===== config.mk =====
export PLATFORM = asap7
export DESIGN_NAME = i2c_slave_regfile
export DESIGN_NICKNAME = d
export VERILOG_FILES = /design/src/rtl/i2c_slave_regfile.sv
export SDC_FILE = /design/constraint.sdc
export NUM_CORES = 1
export LEC_CHECK = 0
export ABC_CLOCK_PERIOD_IN_PS = 690
export BUFFER_PORTS_ARGS = -buffer_cell BUFx2_ASAP7_75t_R
export CAP_MARGIN = 20
export CORE_MARGIN = 1
export CORE_UTILIZATION = 30
export CORNER = TC
export DETAILED_ROUTE_END_ITERATION = 6
export GPL_ROUTABILITY_DRIVEN = 0
export PLACE_DENSITY = 0.53
export SLEW_MARGIN = 5
export SYNTH_ARGS = -nofsm -noshare
export SYNTH_HDL_FRONTEND = slang
export SYNTH_SLANG_ARGS = --single-unit

===== constraint.sdc =====
# times in ps, capacitances in fF
create_clock -name CLK -period 690 [get_ports CLK]
set_input_delay 103.5 -clock CLK [delete_from_list [all_inputs] [get_ports CLK]]
set_output_delay 103.5 -clock CLK [all_outputs]
set_load 3 [all_outputs]

===== src/rtl/i2c_slave_regfile.sv =====
// i2c_slave_regfile
//   I2C target with a small internal register file, running entirely on CLK.
//   SCL/SDA are synchronised, glitch filtered and edge detected. The target
//   decodes START, repeated START and STOP. It accepts a register index, then
//   takes burst writes or gives burst reads. The index auto-increments and
//   wraps to 0 after the last register.
//
// Ports
//   CLK      system clock (at least 16x the SCL rate)
//   RST_N    asynchronous reset, active low
//   SCL_IN   SCL pad input (asynchronous)
//   SDA_IN   SDA pad input (asynchronous)
//   SDA_OE   1 = pull SDA low, 0 = release (open-drain pad control)
//   REG_OUT  flat register file, register k occupies [8k+7:8k]
//   WR_STB   one-CLK pulse for each register written by the master
//   WR_IDX   index of the register written, valid with WR_STB
//   BUSY     high from own-address match until STOP or a NACK exit
module i2c_slave_regfile #(
  parameter logic [6:0] DEV_ADDR   = 7'h27,
  parameter int         NUM_REGS   = 4,
  parameter int         FILTER_LEN = 3,
  parameter logic [7:0] RST_VAL    = 8'h00
) (
  input  logic                  CLK,
  input  logic                  RST_N,
  input  logic                  SCL_IN,
  input  logic                  SDA_IN,
  output logic                  SDA_OE,
  output logic [NUM_REGS*8-1:0] REG_OUT,
  output logic                  WR_STB,
  output logic [7:0]            WR_IDX,
  output logic                  BUSY
);

  localparam int         CW         = (FILTER_LEN > 1) ? $clog2(FILTER_LEN) : 1;
  localparam int         IW         = (NUM_REGS > 1) ? $clog2(NUM_REGS) : 1;
  localparam logic [8:0] NUM_REGS_W = 9'(NUM_REGS);
  localparam logic [7:0] LAST_IDX   = 8'(NUM_REGS - 1);

  typedef enum logic [3:0] {
    IDLE, ADDR, ADDR_ACK, IDX, IDX_ACK, WR, WR_ACK, RD, RD_ACK
  } state_t;

  // ---------------------------------------------------------------------------
  // Input conditioning: line 0 = SCL, line 1 = SDA.
  // A new level is accepted only after FILTER_LEN consecutive synchronised
  // samples disagree with the current filtered level. The total latency is
  // therefore 2 + FILTER_LEN clocks.
  // ---------------------------------------------------------------------------
  logic [1:0] pad_in;
  logic [1:0] filt_bus;
  logic [1:0] prev_bus;

  assign pad_in = {SDA_IN, SCL_IN};

  genvar gi;
  generate
    for (gi = 0; gi < 2; gi++) begin : g_cond
      logic          sync1_q, sync2_q, filt_q, prev_q;
      logic          filt_d;
      logic [CW-1:0] cnt_q, cnt_d;

      always_comb begin
        cnt_d  = '0;
        filt_d = filt_q;
        if (sync2_q != filt_q) begin
          if (cnt_q == CW'(FILTER_LEN - 1)) begin
            filt_d = sync2_q;
          end else begin
            cnt_d = cnt_q + 1'b1;
          end
        end
      end

      // Both lines idle high, so the reset level avoids spurious edges.
      always_ff @(posedge CLK or negedge RST_N) begin
        if (!RST_N) begin
          sync1_q <= 1'b1;
          sync2_q <= 1'b1;
          filt_q  <= 1'b1;
          prev_q  <= 1'b1;
          cnt_q   <= '0;
        end else begin
          sync1_q <= pad_in[gi];
          sync2_q <= sync1_q;
          filt_q  <= filt_d;
          prev_q  <= filt_q;
          cnt_q   <= cnt_d;
        end
      end

      assign filt_bus[gi] = filt_q;
      assign prev_bus[gi] = prev_q;
    end
  endgenerate

  logic scl_f, sda_f, scl_p, sda_p;
  logic scl_rise, scl_fall, start_cond, stop_cond;

  assign scl_f      = filt_bus[0];
  assign sda_f      = filt_bus[1];
  assign scl_p      = prev_bus[0];
  assign sda_p      = prev_bus[1];
  assign scl_rise   = scl_f & ~scl_p;
  assign scl_fall   = ~scl_f & scl_p;
  assign start_cond = scl_f & scl_p & sda_p & ~sda_f;
  assign stop_cond  = scl_f & scl_p & ~sda_p & sda_f;

  // ---------------------------------------------------------------------------
  // Protocol state
  // ---------------------------------------------------------------------------
  state_t     state_q, state_d;
  logic [2:0] bit_cnt_q, bit_cnt_d;
  logic [7:0] shift_q, shift_d;
  logic [7:0] index_q, index_d;
  logic       ack_phase_q, ack_phase_d;  // 0: ACK slot not yet opened
  logic       rw_q, rw_d;
  logic       nack_q, nack_d;            // IDX_ACK: index rejected; RD_ACK: master bit
  logic       sda_oe_q, sda_oe_d;
  logic       busy_q, busy_d;
  logic       wr_stb_q, wr_stb_d;
  logic [7:0] wr_idx_q, wr_idx_d;
  logic [7:0] regs_q [NUM_REGS];
  logic [7:0] regs_d [NUM_REGS];

  logic [7:0] rx_byte;
  logic [7:0] next_idx;
  logic [7:0] rd_cur;
  logic [7:0] rd_next;

  assign rx_byte  = {shift_q[6:0], sda_f};
  assign next_idx = (index_q == LAST_IDX) ? 8'd0 : index_q + 8'd1;
  assign rd_cur   = regs_q[index_q[IW-1:0]];
  assign rd_next  = regs_q[next_idx[IW-1:0]];

  // Each ACK state sees two SCL falls. The first one ends the 8th bit and
  // opens the ACK slot. The second one ends the 9th clock and moves on.
  always_comb begin
    state_d     = state_q;
    bit_cnt_d   = bit_cnt_q;
    shift_d     = shift_q;
    index_d     = index_q;
    ack_phase_d = ack_phase_q;
    rw_d        = rw_q;
    nack_d      = nack_q;
    sda_oe_d    = sda_oe_q;
    busy_d      = busy_q;
    wr_stb_d    = 1'b0;
    wr_idx_d    = wr_idx_q;
    regs_d      = regs_q;

    if (stop_cond) begin
      state_d  = IDLE;
      sda_oe_d = 1'b0;
      busy_d   = 1'b0;
    end else if (start_cond) begin
      state_d   = ADDR;
      bit_cnt_d = 3'd0;
      sda_oe_d  = 1'b0;
    end else begin
      case (state_q)
        ADDR: begin
          if (scl_rise) begin
            shift_d   = rx_byte;
            bit_cnt_d = bit_cnt_q + 3'd1;
            if (bit_cnt_q == 3'd7) begin
              if (rx_byte[7:1] == DEV_ADDR) begin
                state_d     = ADDR_ACK;
                busy_d      = 1'b1;
                rw_d        = rx_byte[0];
                ack_phase_d = 1'b0;
              end else begin
                state_d = IDLE;
                busy_d  = 1'b0;
              end
            end
          end
        end

        ADDR_ACK: begin
          if (scl_fall) begin
            if (!ack_phase_q) begin
              sda_oe_d    = 1'b1;
              ack_phase_d = 1'b1;
            end else if (rw_q) begin
              // Read: the first data bit replaces the ACK on this same fall.
              state_d   = RD;
              shift_d   = rd_cur;
              sda_oe_d  = ~rd_cur[7];
              bit_cnt_d = 3'd0;
            end else begin
              state_d   = IDX;
              sda_oe_d  = 1'b0;
              bit_cnt_d = 3'd0;
            end
          end
        end

        IDX: begin
          if (scl_rise) begin
            shift_d   = rx_byte;
            bit_cnt_d = bit_cnt_q + 3'd1;
            if (bit_cnt_q == 3'd7) begin
              state_d     = IDX_ACK;
              ack_phase_d = 1'b0;
              if ({1'b0, rx_byte} >= NUM_REGS_W) begin
                nack_d = 1'b1;
              end else begin
                nack_d  = 1'b0;
                index_d = rx_byte;
              end
            end
          end
        end

        IDX_ACK: begin
          if (scl_fall) begin
            if (!ack_phase_q) begin
              sda_oe_d    = ~nack_q;
              ack_phase_d = 1'b1;
            end else begin
              sda_oe_d = 1'b0;
              if (nack_q) begin
                state_d = IDLE;
                busy_d  = 1'b0;
              end else begin
                state_d   = WR;
                bit_cnt_d = 3'd0;
              end
            end
          end
        end

        WR: begin
          // The register is committed only when the 8th bit arrives. A byte
          // that is cut short by START or STOP therefore leaves no trace.
          if (scl_rise) begin
            shift_d   = rx_byte;
            bit_cnt_d = bit_cnt_q + 3'd1;
            if (bit_cnt_q == 3'd7) begin
              regs_d[index_q[IW-1:0]] = rx_byte;
              wr_stb_d    = 1'b1;
              wr_idx_d    = index_q;
              state_d     = WR_ACK;
              ack_phase_d = 1'b0;
            end
          end
        end

        WR_ACK: begin
          if (scl_fall) begin
            if (!ack_phase_q) begin
              sda_oe_d    = 1'b1;
              ack_phase_d = 1'b1;
            end else begin
              sda_oe_d  = 1'b0;
              index_d   = next_idx;
              state_d   = WR;
              bit_cnt_d = 3'd0;
            end
          end
        end

        RD: begin
          if (scl_fall) begin
            if (bit_cnt_q == 3'd7) begin
              sda_oe_d = 1'b0;
              state_d  = RD_ACK;
            end else begin
              sda_oe_d  = ~shift_q[6];
              shift_d   = {shift_q[6:0], 1'b0};
              bit_cnt_d = bit_cnt_q + 3'd1;
            end
          end
        end

        RD_ACK: begin
          if (scl_rise) begin
            nack_d = sda_f;
          end else if (scl_fall) begin
            if (nack_q) begin
              state_d = IDLE;
              busy_d  = 1'b0;
            end else begin
              index_d   = next_idx;
              shift_d   = rd_next;
              sda_oe_d  = ~rd_next[7];
              bit_cnt_d = 3'd0;
              state_d   = RD;
            end
          end
        end

        default: ;
      endcase
    end
  end

  always_ff @(posedge CLK or negedge RST_N) begin
    if (!RST_N) begin
      state_q     <= IDLE;
      bit_cnt_q   <= 3'd0;
      shift_q     <= 8'd0;
      index_q     <= 8'd0;
      ack_phase_q <= 1'b0;
      rw_q        <= 1'b0;
      nack_q      <= 1'b0;
      sda_oe_q    <= 1'b0;
      busy_q      <= 1'b0;
      wr_stb_q    <= 1'b0;
      wr_idx_q    <= 8'd0;
      for (int i = 0; i < NUM_REGS; i++) begin
        regs_q[i] <= RST_VAL;
      end
    end else begin
      state_q     <= state_d;
      bit_cnt_q   <= bit_cnt_d;
      shift_q     <= shift_d;
      index_q     <= index_d;
      ack_phase_q <= ack_phase_d;
      rw_q        <= rw_d;
      nack_q      <= nack_d;
      sda_oe_q    <= sda_oe_d;
      busy_q      <= busy_d;
      wr_stb_q    <= wr_stb_d;
      wr_idx_q    <= wr_idx_d;
      regs_q      <= regs_d;
    end
  end

  assign SDA_OE = sda_oe_q;
  assign WR_STB = wr_stb_q;
  assign WR_IDX = wr_idx_q;
  assign BUSY   = busy_q;

  generate
    for (gi = 0; gi < NUM_REGS; gi++) begin : g_regout
      assign REG_OUT[8*gi +: 8] = regs_q[gi];
    end
  endgenerate

endmodule

Yosys cells after proc, flatten, opt, wreduce, memory -nomap -nowiden. Index checks and enable logic that the tools add are counted.

Add/subtract/negate cells: 4. Multipliers: 0. Div/mod/pow operators: 0. $lt $le $gt $ge: 4. Equality and inequality tests: 69. Shifts and indexed selects: 0. Mux-type cells: 111. Bitwise logic cells: 19. Reductions and logical operators: 25.

Operator list (count): $mux W8 (14); $mux W4 (18); $ne A4 B4 Y1 const B (17); $mux W7 (9); $mux W3 (14); $mux W1 (39); $ne A3 B3 Y1 const B (12); $ne A2 B2 Y1 const B (17); $bmux W8 S2 (2); $bwmux W32 (1); $pmux W4 S8 (1); $pmux W7 S4 (1); $pmux W8 S3 (1); $reduce_and A11 Y1 (2); $reduce_and A17 Y1 (1); $demux W8 S2 (1); $eq A4 B3 Y1 const B (4); $reduce_and A8 Y1 (2); $pmux W3 S5 (1); $reduce_and A12 Y1 (1); $reduce_and A6 Y1 (2); $mux W2 (5); $ne A2 B1 Y1 const B (5); $not A1 Y1 (10); other kinds (32) (52).

Bits in registers: 80. Bits in latches: 0. RAM bits: 0. ROM bits: 0. Input port bits: 4. Output and inout bits: 43. Logic and storage cells: 257. Memories: 0.

Logic depth before layout (Yosys ltp). Gate-level depths: netlist of the first run.

Depth in word-level cells: 13. Depth in mapped cells: 10. Gate-level depth less buffers: 6.

Least setup slack after synthesis of the first run. Ideal clock, no wire load.

Path kind: reg-to-reg. From: register state_q[2]. To: register shift_q[2]. Setup time: 18.8 ps. Data arrival time: 292.3 ps. Required time: 671.2 ps. Setup slack: 378.9 ps. Stages on the path, launching flop included: 9. Buffers on the path: 3. Clock period less this slack: 311.1 ps. Cells stage by stage: DFFASRHQNx1 -> BUFx4f -> AND4x1 -> BUFx2 -> AO222x2 -> AO211x2 -> BUFx4f -> NAND2x1 -> OA21x2.

Longest elaborated chain between the ends: 4. Elaborated cells between the ends (all ways): 19. Those cells by class: eq/ne (15); mux (1); reduce/logical (3).

Ends and longest elaborated chain: start: declaration (line 112) `state_t state_q, state_d;`; start signal: assignment (line 316) `state_q <= state_d;`; $eq A4 B3 Y1 (tied with other cells) (line 161) `case (state_q)`; $reduce_or A3 Y1 (no line); $ne A2 B1 Y1 (no line) / $reduce_bool A4 Y1 (equally long branches); $reduce_and A12 Y1 (no line); end signal: assignment (line 318) `shift_q <= shift_d;`; end: declaration (line 114) `logic [7:0] shift_q, shift_d;`.

Several ways; a longest one is shown, not always the timed one. A chain may end at the register's enable or synchronous reset.

Worst setup path in the final report of the first run.
From: register state_q[0]. To: register regs_q, in the netlist REG_OUT[14].

Longest elaborated chain between the ends: 2.

Ends and longest elaborated chain: $eq A4 B3 Y1 (line 161); $reduce_and A5 Y1 (no line); end signal: assignment (line 327) `regs_q <= regs_d;`; end: declaration (line 123) `logic [7:0] regs_q [NUM_REGS];`.

No other way between the ends.

==> key figures, run 1 <==
Outcome
  – Status: complete, no violations

Worst setup path
  – R2R depth: 5
  – CP Launch Point: state_q[0]
  – FF-to-FF Start: state_q[0]
  – R2r setup slk: 222 ps
  – Slowest CP cell: DFFASRHQNx1
  – CP startpoint kind: register
  – Worst setup endpoint: REG_OUT[14]
  – CP Data Arrival Time: 518 ps
  – CP max FO: 29
  – Worst Setup End Kind: register
  – CP max stage delay: 124 ps
  – FF-to-FF End: REG_OUT[14]
  – Crit-path cells: INVx3, AND2x2, AND5x2, AND3x1, OA21x2
  – Crit path kind: register to register
  – CP Data Required Time: 741 ps

STA
  – Max Clk Rate: 2140 MHz
  – Worst setup margin: 222 ps
  – RSZ-0062 raised after global routing: no
  – Max-slew headroom: 0.408
  – Finish-stage setup viols: 0
  – Tightest Pin Transition: 189 ps
  – Pins Over Slew Limit: 0
  – Hold Fails Final Rpt: 0
  – Final worst-path cycle share: 0.678
  – Final Critical Period: 468 ps
  – Clock Skew: 5.37 ps
  – Setup TNS: 0 ps
  – Fin Hold WS: 33.4 ps

Yosys
  – Post-Syn Area per Cell: 0.133 sq um
  – Leading area contributor after synthesis: DFFASRHQNx1
  – FF+latch count, synth: 80
  – Seq/Total Area, Yosys: 0.399
  – Cell count after synthesis: 570
  – Synth cell types: 46
  – Total number of yosys warnings: 1
  – Post-synth top area share: 0.399
  – Cell Area, Synth: 76.0 sq um
  – Synth area leaders: DFFASRHQNx1, OA21x2, NAND2x1
  – Synth Flop Type: DFFASRHQNx1
  – Synth async-reset ratio: 1.00

Global routing
  – Largest net degree at the start of global routing: 46
  – Vias in the first global route: 5050
  – Gr usage total: 0.0642
  – Remaining Overflow, GRT: 0
  – First-pass GRT wire length: 2640 microns

Run
  – Maxcap violations: 0

Clock tree
  – # clock sinks: 80
  – CTS tree: built
  – Post-cts resize count: 0
  – Clock transition at path regs: 28 ps
  – Post-CTS setup repair buffer count: 0
  – Clock latency on the worst-skew pair: 68 ps
  – Root buf cell: BUFx4
  – Num CTS Buffers: 9
  – Max clock buf depth: 2
  – CTS Hold Buffers Added: 0
  – CTS H-tree lvls: 3

Pwr
  – Leak: 69.4 nW
  – VDD IR-drop max: 0.00193 V
  – Power Density: 4740 mW/mm^2

Drt
  – Routed wl M3: 879 microns
  – Routed M2 length: 648 microns
  – Vias/cell: 7.14
  – M4 WL post-DR: 114 microns
  – DR WL/cell: 2.15 microns
  – DRT Pass-1 Iters: 4
  – Vias: 5608
  – DRC: 0
  – Final antenna-violating net count: 0
  – Initial DRC count: 111
  – Drt total wl: 1690 microns

Cells and area
  – Fill cell count: 1198
  – Area of the multi-input gates: 37.7 sq um
  – Final cell count without fillers: 785
  – Synth-to-Final Area Change: 10.8%
  – Antenna cell count: 0
  – Share of layout cells above drive strength 1: 0.297
  – # nets final: 668
  – Register area: 30.3 sq um

Min path
  – HP Class: primary input to register

Floorplan
  – Core ar.: 249 sq um
  – Ports: 47
  – Full die area: 321 sq um
  – Die height: 17.9 microns
  – Initial core utilization: 0.306
  – FP Rows: 58
  – Chip Width: 17.9 microns

Placed design
  – Dpl ws: 225 ps
  – Count of input and output buffers: 46
  – Placed cells: 769
  – Hpwl dp: 1230 microns
[how the worst min path moves through the flow]
| stage | startpoint | to | slack (ps) | cells after the start |
|---|---|---|---|---|
| CTS | SDA_IN | g_cond[1].sync1_q | 29 | 1 |
| global placement | g_cond[1].sync1_q | g_cond[1].sync2_q | 47 | 1 |
| global route | SDA_IN | g_cond[1].sync1_q | 27 | 1 |
| finish | SCL_IN | g_cond[0].sync1_q | 33 | 1 |
| floorplan | g_cond[0].sync1_q | g_cond[0].sync2_q | 47 | 1 |
| detailed placement | g_cond[0].sync1_q | g_cond[0].sync2_q | 47 | 1 |
[critical path: cells and delay by family, from the launching register on]
family	cells	cell delay (ps)
and+or+nand+nor	3	229
DFF	1	124
AOI/OAI and AO/OA	1	43
buffers and inverters	1	43
[metal layers]
layer / share of wire / vias up / global-route usage
M7: 0 / - / 0
M6: 0 / 0 / 0
M5: 0.027 / 0 / 0.0181
M4: 0.068 / 44 / 0.0159
M3: 0.52 / 321 / 0.135
M2: 0.38 / 3202 / 0.143
M1: - / 2041 / -
[area by class of cell]
class,count,area share
Clock buffer,9,0.0109
Clock inverter,7,0.0118
Tap cell,116,0.0402
Tie cell,80,0.0415
Multi-Input combinational cell,364,0.448
Sequential cell,80,0.360
Timing Repair Buffer,50,0.0454
Inverter,79,0.0421
[flip-flops by register name (all words and copies together), names as in the netlist]
register / count
BUSY: 1
REG_OUT: 32
SDA_OE: 1
WR_IDX: 8
WR_STB: 1
ack_phase_q: 1
bit_cnt_q: 3
g_cond.cnt_q: 4
g_cond.filt_q: 2
g_cond.prev_q: 2
g_cond.sync1_q: 2
g_cond.sync2_q: 2
index_q: 8
nack_q: 1
rw_q: 1
shift_q: 7
state_q: 4
[cell usage in the layout, fill, tap and decap left out, types with 5 or more instances in the layout]
cell          n
OR4x1         8
OA21x2       70
NOR2x1       18
BUFx4         9
AO221x1      10
AO21x1       41
BUFx2        46
NAND2x1      81
OR2x2         5
OAI21x1       6
OA211x2      32
INVx1        76
DFFASRHQNx1  80
AND4x1        5
TIEHIx1      80
AND3x1       24
AND2x2        5
OR3x1        12
[synth_stat cells (2+ instances only)]
cell / instances
OR3x1: 12
XOR2x2: 4
OR2x2: 5
NAND2x1: 81
AO32x1: 3
NAND3x1: 4
AND5x2: 2
AOI21x1: 4
OR4x1: 8
AOI22x1: 3
AO21x1: 41
BUFx2: 29
AND2x4: 2
AOI211x1: 2
NOR3x1: 3
INVx1: 76
OA211x2: 32
DFFASRHQNx1: 80
AO21x2: 3
OAI21x1: 6
AO211x2: 2
OAI22x1: 3
OA21x2: 70
AND5x1: 3
AND4x1: 5
BUFx4f: 3
BUFx3: 4
NOR2x1: 18
AO221x1: 10
AND3x1: 24
BUFx6f: 9
AND2x2: 5
[stage by stage]
| step | utilization | total power, mW | cell area, sq um |
|---|---|---|---|
| finish | 0.339 | 0.399 | 84.2 |
| global route | 0.339 | 0.415 | 84.2 |
| CTS | 0.339 | 0.401 | 84.2 |
| detailed placement | 0.331 | 0.311 | 82.3 |
| global placement | 0.331 | 0.310 | 82.3 |
| floorplan | - | 0.302 | 79.5 |
[power breakdown]
part	leakage [nW]	total, mW	switching (mW)	internal (mW)
Combinational	55.5	0.153	0.0831	0.0701
Sequential	11.9	0.157	0.0440	0.113
Clock	2.07	0.0895	0.0589	0.0306
[cells by family (layout without fill, tap and decap cells)]
family | count (synthesis) | in the layout | share of synthesized area
XOR/XNOR | 5 | 5 | 0.0107
AO/OA/AOI/OAI | 183 | 183 | 0.264
buffers and inverters | 125 | 145 | 0.104
AND/OR/NAND/NOR | 176 | 176 | 0.221
flip-flops | 80 | 80 | 0.399
other | 1 | 80 | 0.000575
Power figures use the tool's default switching activity.
==> run 2, diff against run 1 <==
--- a/config.mk
+++ b/config.mk
@@ -5,7 +5,7 @@
 export SDC_FILE = /design/constraint.sdc
 export NUM_CORES = 1
 export LEC_CHECK = 0
-export ABC_CLOCK_PERIOD_IN_PS = 690
+export ABC_CLOCK_PERIOD_IN_PS = 410
 export BUFFER_PORTS_ARGS = -buffer_cell BUFx2_ASAP7_75t_R
 export CAP_MARGIN = 20
 export CORE_MARGIN = 1
@@ -13,7 +13,7 @@
 export CORNER = TC
 export DETAILED_ROUTE_END_ITERATION = 6
 export GPL_ROUTABILITY_DRIVEN = 0
-export PLACE_DENSITY = 0.53
+export PLACE_DENSITY = 0.54
 export SLEW_MARGIN = 5
 export SYNTH_ARGS = -nofsm -noshare
 export SYNTH_HDL_FRONTEND = slang
==> constraint.sdc (replaced) <==
# times in ps, capacitances in fF
create_clock -name CLK -period 410 [get_ports CLK]
set_input_delay 61.5 -clock CLK [delete_from_list [all_inputs] [get_ports CLK]]
set_output_delay 61.5 -clock CLK [all_outputs]
set_load 3 [all_outputs]
==> key figures, run 2 (same netlist as run 1, synthesis figures left out) <==
Worst setup path
  – CP Data Required Time: 473 ps
  – R2r setup slk: 32 ps
  – Slowest CP cell: DFFASRHQNx1
  – Worst Setup End Kind: register
  – CP Data Arrival Time: 442 ps
  – Crit path kind: register to register
  – CP max stage delay: 98 ps
  – Critical path's most frequent cell: NOR2x1
  – CP max FO: 11
  – Crit-path cells: NOR2x1, AND3x1, NOR2x1, AOI211x1, OA211x2, AO21x2
  – CP startpoint kind: register

Drt
  – DRT Pass-1 Iters: 4
  – Routed M2 length: 689 microns
  – Vias: 5629
  – Initial DRC count: 139
  – Drt total wl: 1720 microns
  – Vias/cell: 7.05
  – DR WL/cell: 2.16 microns
  – Final antenna-violating net count: 0
  – DRC: 0
  – M4 WL post-DR: 115 microns
  – Routed wl M3: 884 microns

Cells and area
  – # nets final: 681
  – Area of the multi-input gates: 37.7 sq um
  – Fill cell count: 1229
  – Antenna cell count: 0
  – Commonest non-fill, non-tap cells in the layout: NAND2x1, DFFASRHQNx1, TIEHIx1, INVx1, OA21x2
  – Register area: 30.3 sq um
  – Max reg flops: 32
  – Most common cell after layout, fill and taps aside: NAND2x1
  – Synth-to-Final Area Change: 11.9%
  – Core Util, Final: 0.342
  – Share of layout cells above drive strength 1: 0.311

Pwr
  – Leak: 71.3 nW
  – Power Density: 7990 mW/mm^2
  – VDD IR-drop max: 0.00244 V
  – Total power: 0.680 mW

STA
  – Fin Hold WS: 10.0 ps
  – Clock Skew: 5.22 ps
  – Final worst-path cycle share: 0.923
  – Finish-stage setup viols: 0
  – Setup TNS: 0 ps
  – Final Critical Period: 378 ps
  – RSZ-0062 raised after global routing: no
  – Pins Over Slew Limit: 0
  – Tightest Pin Transition: 200 ps
  – Max Clk Rate: 2640 MHz
  – Max-slew headroom: 0.374
  – Hold Fails Final Rpt: 0

Floorplan
  – FP Rows: 58
  – Core ar.: 249 sq um
  – Die height: 17.9 microns
  – Chip Width: 17.9 microns
  – Ports: 47
  – Initial core utilization: 0.306
  – Full die area: 321 sq um

Clock tree
  – Root buf cell: BUFx4
  – Post-CTS setup repair buffer count: 0
  – Num CTS Buffers: 9
  – # clock sinks: 80
  – CTS H-tree lvls: 3
  – Clock transition at path regs: 27 ps
  – Post-cts resize count: 0
  – Clock latency on the worst-skew pair: 68 ps
  – CTS Hold Buffers Added: 2
  – Max clock buf depth: 2
  – CTS tree: built

Global routing
  – Remaining Overflow, GRT: 0
  – Gr usage total: 0.0651
  – Vias in the first global route: 5000
  – First-pass GRT wire length: 2660 microns
  – Largest net degree at the start of global routing: 58

Placed design
  – Hpwl dp: 1260 microns
  – Count of input and output buffers: 46

Min path
  – HP Class: primary input to register

Outcome
  – Status: complete, no violations

Run
  – Maxcap violations: 0
## run 2: changes by cell type in the layout (fill, tap and decap cells not counted), sizes merged
cell / delta
CKINVDC: -1
INV: -1
BUF: +15
## run 2: area by class of cell
| cell class | count | area share |
|---|---|---|
| clock buffer | 11 | 0.0140 |
| timing repair buffer | 63 | 0.0579 |
| multi-input combinational | 364 | 0.444 |
| sequential | 80 | 0.356 |
| tie | 80 | 0.0411 |
| clock inverter | 5 | 0.00565 |
| tap | 116 | 0.0397 |
| inverter | 79 | 0.0416 |
## run 2: worst paths after layout
kind	depth (start not counted)	to	start
max	6	index_q[0]	state_q[2]
min	2	g_cond[0].sync1_q	SCL_IN
max reg2reg	6	index_q[0]	state_q[2]
min reg2reg	1	g_cond[0].sync2_q	g_cond[0].sync1_q
max in group asynchronous	2	index_q[4]	RST_N
min in group asynchronous	1	REG_OUT[3]	RST_N
## run 2: power by group
group	switching, mW	leakage [nW]	internal (mW)
clock	0.0893	2.04	0.0589
combinational	0.158	57.4	0.124
sequential	0.0593	11.9	0.190
## run 2: worst max-delay path, delay by kind of cell (launching register included)
family	cells	cell delay, ps
AOI/OAI and AO/OA	3	159
and+or+nand+nor	3	117
DFF	1	98
## run 2: layer usage
metal | GRT usage | share of wire
M3 | 0.135 | 0.51
M6 | 0 | 0
M4 | 0.0185 | 0.067
M5 | 0.0140 | 0.020
M7 | 0 | 0
M2 | 0.149 | 0.40
## run 2: stage by stage
step / setup slack, ps / instances / instance area (sq um)
2_1_floorplan: 98.9 / 649 / 79.5
3_3_place_gp: 48.1 / 780 / 83.3
3_5_place_dp: 40.1 / 780 / 83.3
4_1_cts: 36.7 / 798 / 85.1
5_1_grt: 22.9 / 798 / 85.1
6_report: 31.7 / 798 / 85.1
==> run 3, diff against run 2 <==
--- a/config.mk
+++ b/config.mk
@@ -5,7 +5,7 @@
 export SDC_FILE = /design/constraint.sdc
 export NUM_CORES = 1
 export LEC_CHECK = 0
-export ABC_CLOCK_PERIOD_IN_PS = 410
+export ABC_CLOCK_PERIOD_IN_PS = 360
 export BUFFER_PORTS_ARGS = -buffer_cell BUFx2_ASAP7_75t_R
 export CAP_MARGIN = 20
 export CORE_MARGIN = 1
@@ -13,7 +13,7 @@
 export CORNER = TC
 export DETAILED_ROUTE_END_ITERATION = 6
 export GPL_ROUTABILITY_DRIVEN = 0
-export PLACE_DENSITY = 0.54
+export PLACE_DENSITY = 0.53
 export SLEW_MARGIN = 5
 export SYNTH_ARGS = -nofsm -noshare
 export SYNTH_HDL_FRONTEND = slang
==> constraint.sdc (replaced) <==
# times in ps, capacitances in fF
create_clock -name CLK -period 360 [get_ports CLK]
set_input_delay 54 -clock CLK [delete_from_list [all_inputs] [get_ports CLK]]
set_output_delay 54 -clock CLK [all_outputs]
set_load 3 [all_outputs]
==> key figures, run 3 (same netlist as run 1, synthesis figures left out) <==
Global routing
  – Largest net degree at the start of global routing: 58
  – Gr usage total: 0.0654
  – Vias in the first global route: 5191
  – First-pass GRT wire length: 2690 microns
  – Remaining Overflow, GRT: 0

Pwr
  – Sequential share of power: 0.321
  – Clock share of power: 0.218
  – VDD IR-drop max: 0.00294 V
  – Leak: 73.9 nW
  – Power Density: 9170 mW/mm^2
  – Combinational share of power: 0.461
  – Total power: 0.798 mW
  – Int Pwr: 0.442 mW
  – Psw: 0.356 mW
  – Net Sw Frac: 0.446

Drt
  – Final antenna-violating net count: 0
  – DR WL/cell: 2.11 microns
  – Drt total wl: 1720 microns
  – Initial DRC count: 119
  – Vias/cell: 6.90
  – Vias: 5623
  – DRT Pass-1 Iters: 4
  – DRC: 0

STA
  – Max Clk Rate: 2950 MHz
  – Hold Fails Final Rpt: 0
  – Final Critical Period: 338 ps
  – Setup TNS: 0 ps
  – Max-slew headroom: 0.588
  – Fin Hold WS: 8.13 ps
  – Pins Over Slew Limit: 0
  – Tightest Pin Transition: 132 ps
  – Finish-stage setup viols: 0
  – Worst setup margin: 21.6 ps
  – Clock Skew: 4.50 ps
  – RSZ-0062 raised after global routing: no
  – Final worst-path cycle share: 0.940

Floorplan
  – Initial core utilization: 0.306
  – Chip Width: 17.9 microns
  – Core ar.: 249 sq um
  – Full die area: 321 sq um
  – Ports: 47
  – Die height: 17.9 microns
  – FP Rows: 58

Worst setup path
  – Crit path kind: register to register
  – Worst Setup End Kind: register
  – CP Data Required Time: 410 ps
  – CP startpoint kind: register
  – CP max FO: 8
  – CP Data Arrival Time: 388 ps

Cells and area
  – Register area: 30.3 sq um
  – Max reg flops: 32
  – Fill cell count: 1223
  – Core Util, Final: 0.350
  – Antenna cell count: 0
  – Final cell count without fillers: 815
  – Area of the multi-input gates: 37.7 sq um
  – Final cell area excluding filler cells: 87.0 sq um
  – # nets final: 698
  – Synth-to-Final Area Change: 14.4%
  – Share of layout cells above drive strength 1: 0.328
  – Most common cell after layout, fill and taps aside: NAND2x1
  – Commonest non-fill, non-tap cells in the layout: NAND2x1, DFFASRHQNx1, TIEHIx1, INVx1, OA21x2

Clock tree
  – Clock transition at path regs: 28 ps
  – Clock latency on the worst-skew pair: 67 ps
  – Post-CTS setup repair buffer count: 0
  – Num CTS Buffers: 9
  – # clock sinks: 80
  – Post-cts resize count: 0
  – Max clock buf depth: 2
  – Root buf cell: BUFx4
  – CTS tree: built
  – CTS H-tree lvls: 3

Run
  – Maxcap violations: 0

Placed design
  – Hpwl dp: 1290 microns
  – Placed cells: 794
  – Post-DP Area: 84.5 sq um
  – Count of input and output buffers: 46
  – Dpl ws: 28.7 ps

Outcome
  – Status: complete, no violations

Min path
  – HP Class: primary input to async pin
[run 3: cell count changes in the layout (fill, tap and decap cells not counted)]
cell and change:
INVx5 +2, INVx6 -2, CKINVDCx5p33 +1, INVx4 -2
INVx3 +1, BUFx3 +14, BUFx2 +2, CKINVDCx6p67 +1
[run 3: final timing paths]
path | from | end | slack (ps) | cells past startpoint
hold / removal | RST_N | REG_OUT[9] | 8 | 2
setup reg to reg | state_q[2] | bit_cnt_q[0] | 22 | 7
hold reg to reg | g_cond[1].sync1_q | g_cond[1].sync2_q | 46 | 1
min in group CLK | SCL_IN | g_cond[0].sync1_q | 19 | 3
max in group asynchronous | RST_N | g_cond[0].sync2_q | 238 | 3
setup / recovery | state_q[2] | bit_cnt_q[0] | 22 | 7
[run 3: power groups by stage]
stage	clock, mW	combinational, mW	sequential [mW]
final	0.174	0.367	0.256
after floorplan	0	0.340	0.239
after global routing	0.185	0.386	0.259
after global placement	0	0.363	0.262
after detailed placement	0	0.365	0.262
after CTS	0.178	0.366	0.257
[run 3: per-layer routing]
| layer | vias to the layer above | routed length, microns | track usage |
|---|---|---|---|
| M1 | 2101 | - | - |
| M2 | 3192 | 659 | 0.149 |
| M3 | 287 | 890 | 0.136 |
| M4 | 41 | 129 | 0.0166 |
| M5 | 2 | 37 | 0.0160 |
| M6 | 0 | 1 | 0 |
| M7 | - | 0 | 0 |
[run 3: what timing repair did]
item	4_1_cts	5_1_grt
hold endpoints to repair	20	0
hold buffers	5	0
setup endpoints to repair	0	0
[run 3: layout make-up]
cell class	instances	share of cell area
clock buffers	10	0.0129
clock inverters	6	0.0117
inverters	79	0.0407
multi-input cells	364	0.434
flip-flops and latches	80	0.349
well taps	116	0.0389
tie cells	80	0.0402
repair buffers	80	0.0732
[run 3: critical path: stages (launching register included)]
cell and delay [ps]:
DFFASRHQNx1 91, BUFx3 41, XOR2x2 33, AND3x1 26, OAI22x1 18, AND5x2 52, AND4x1 35, OA21x2 23
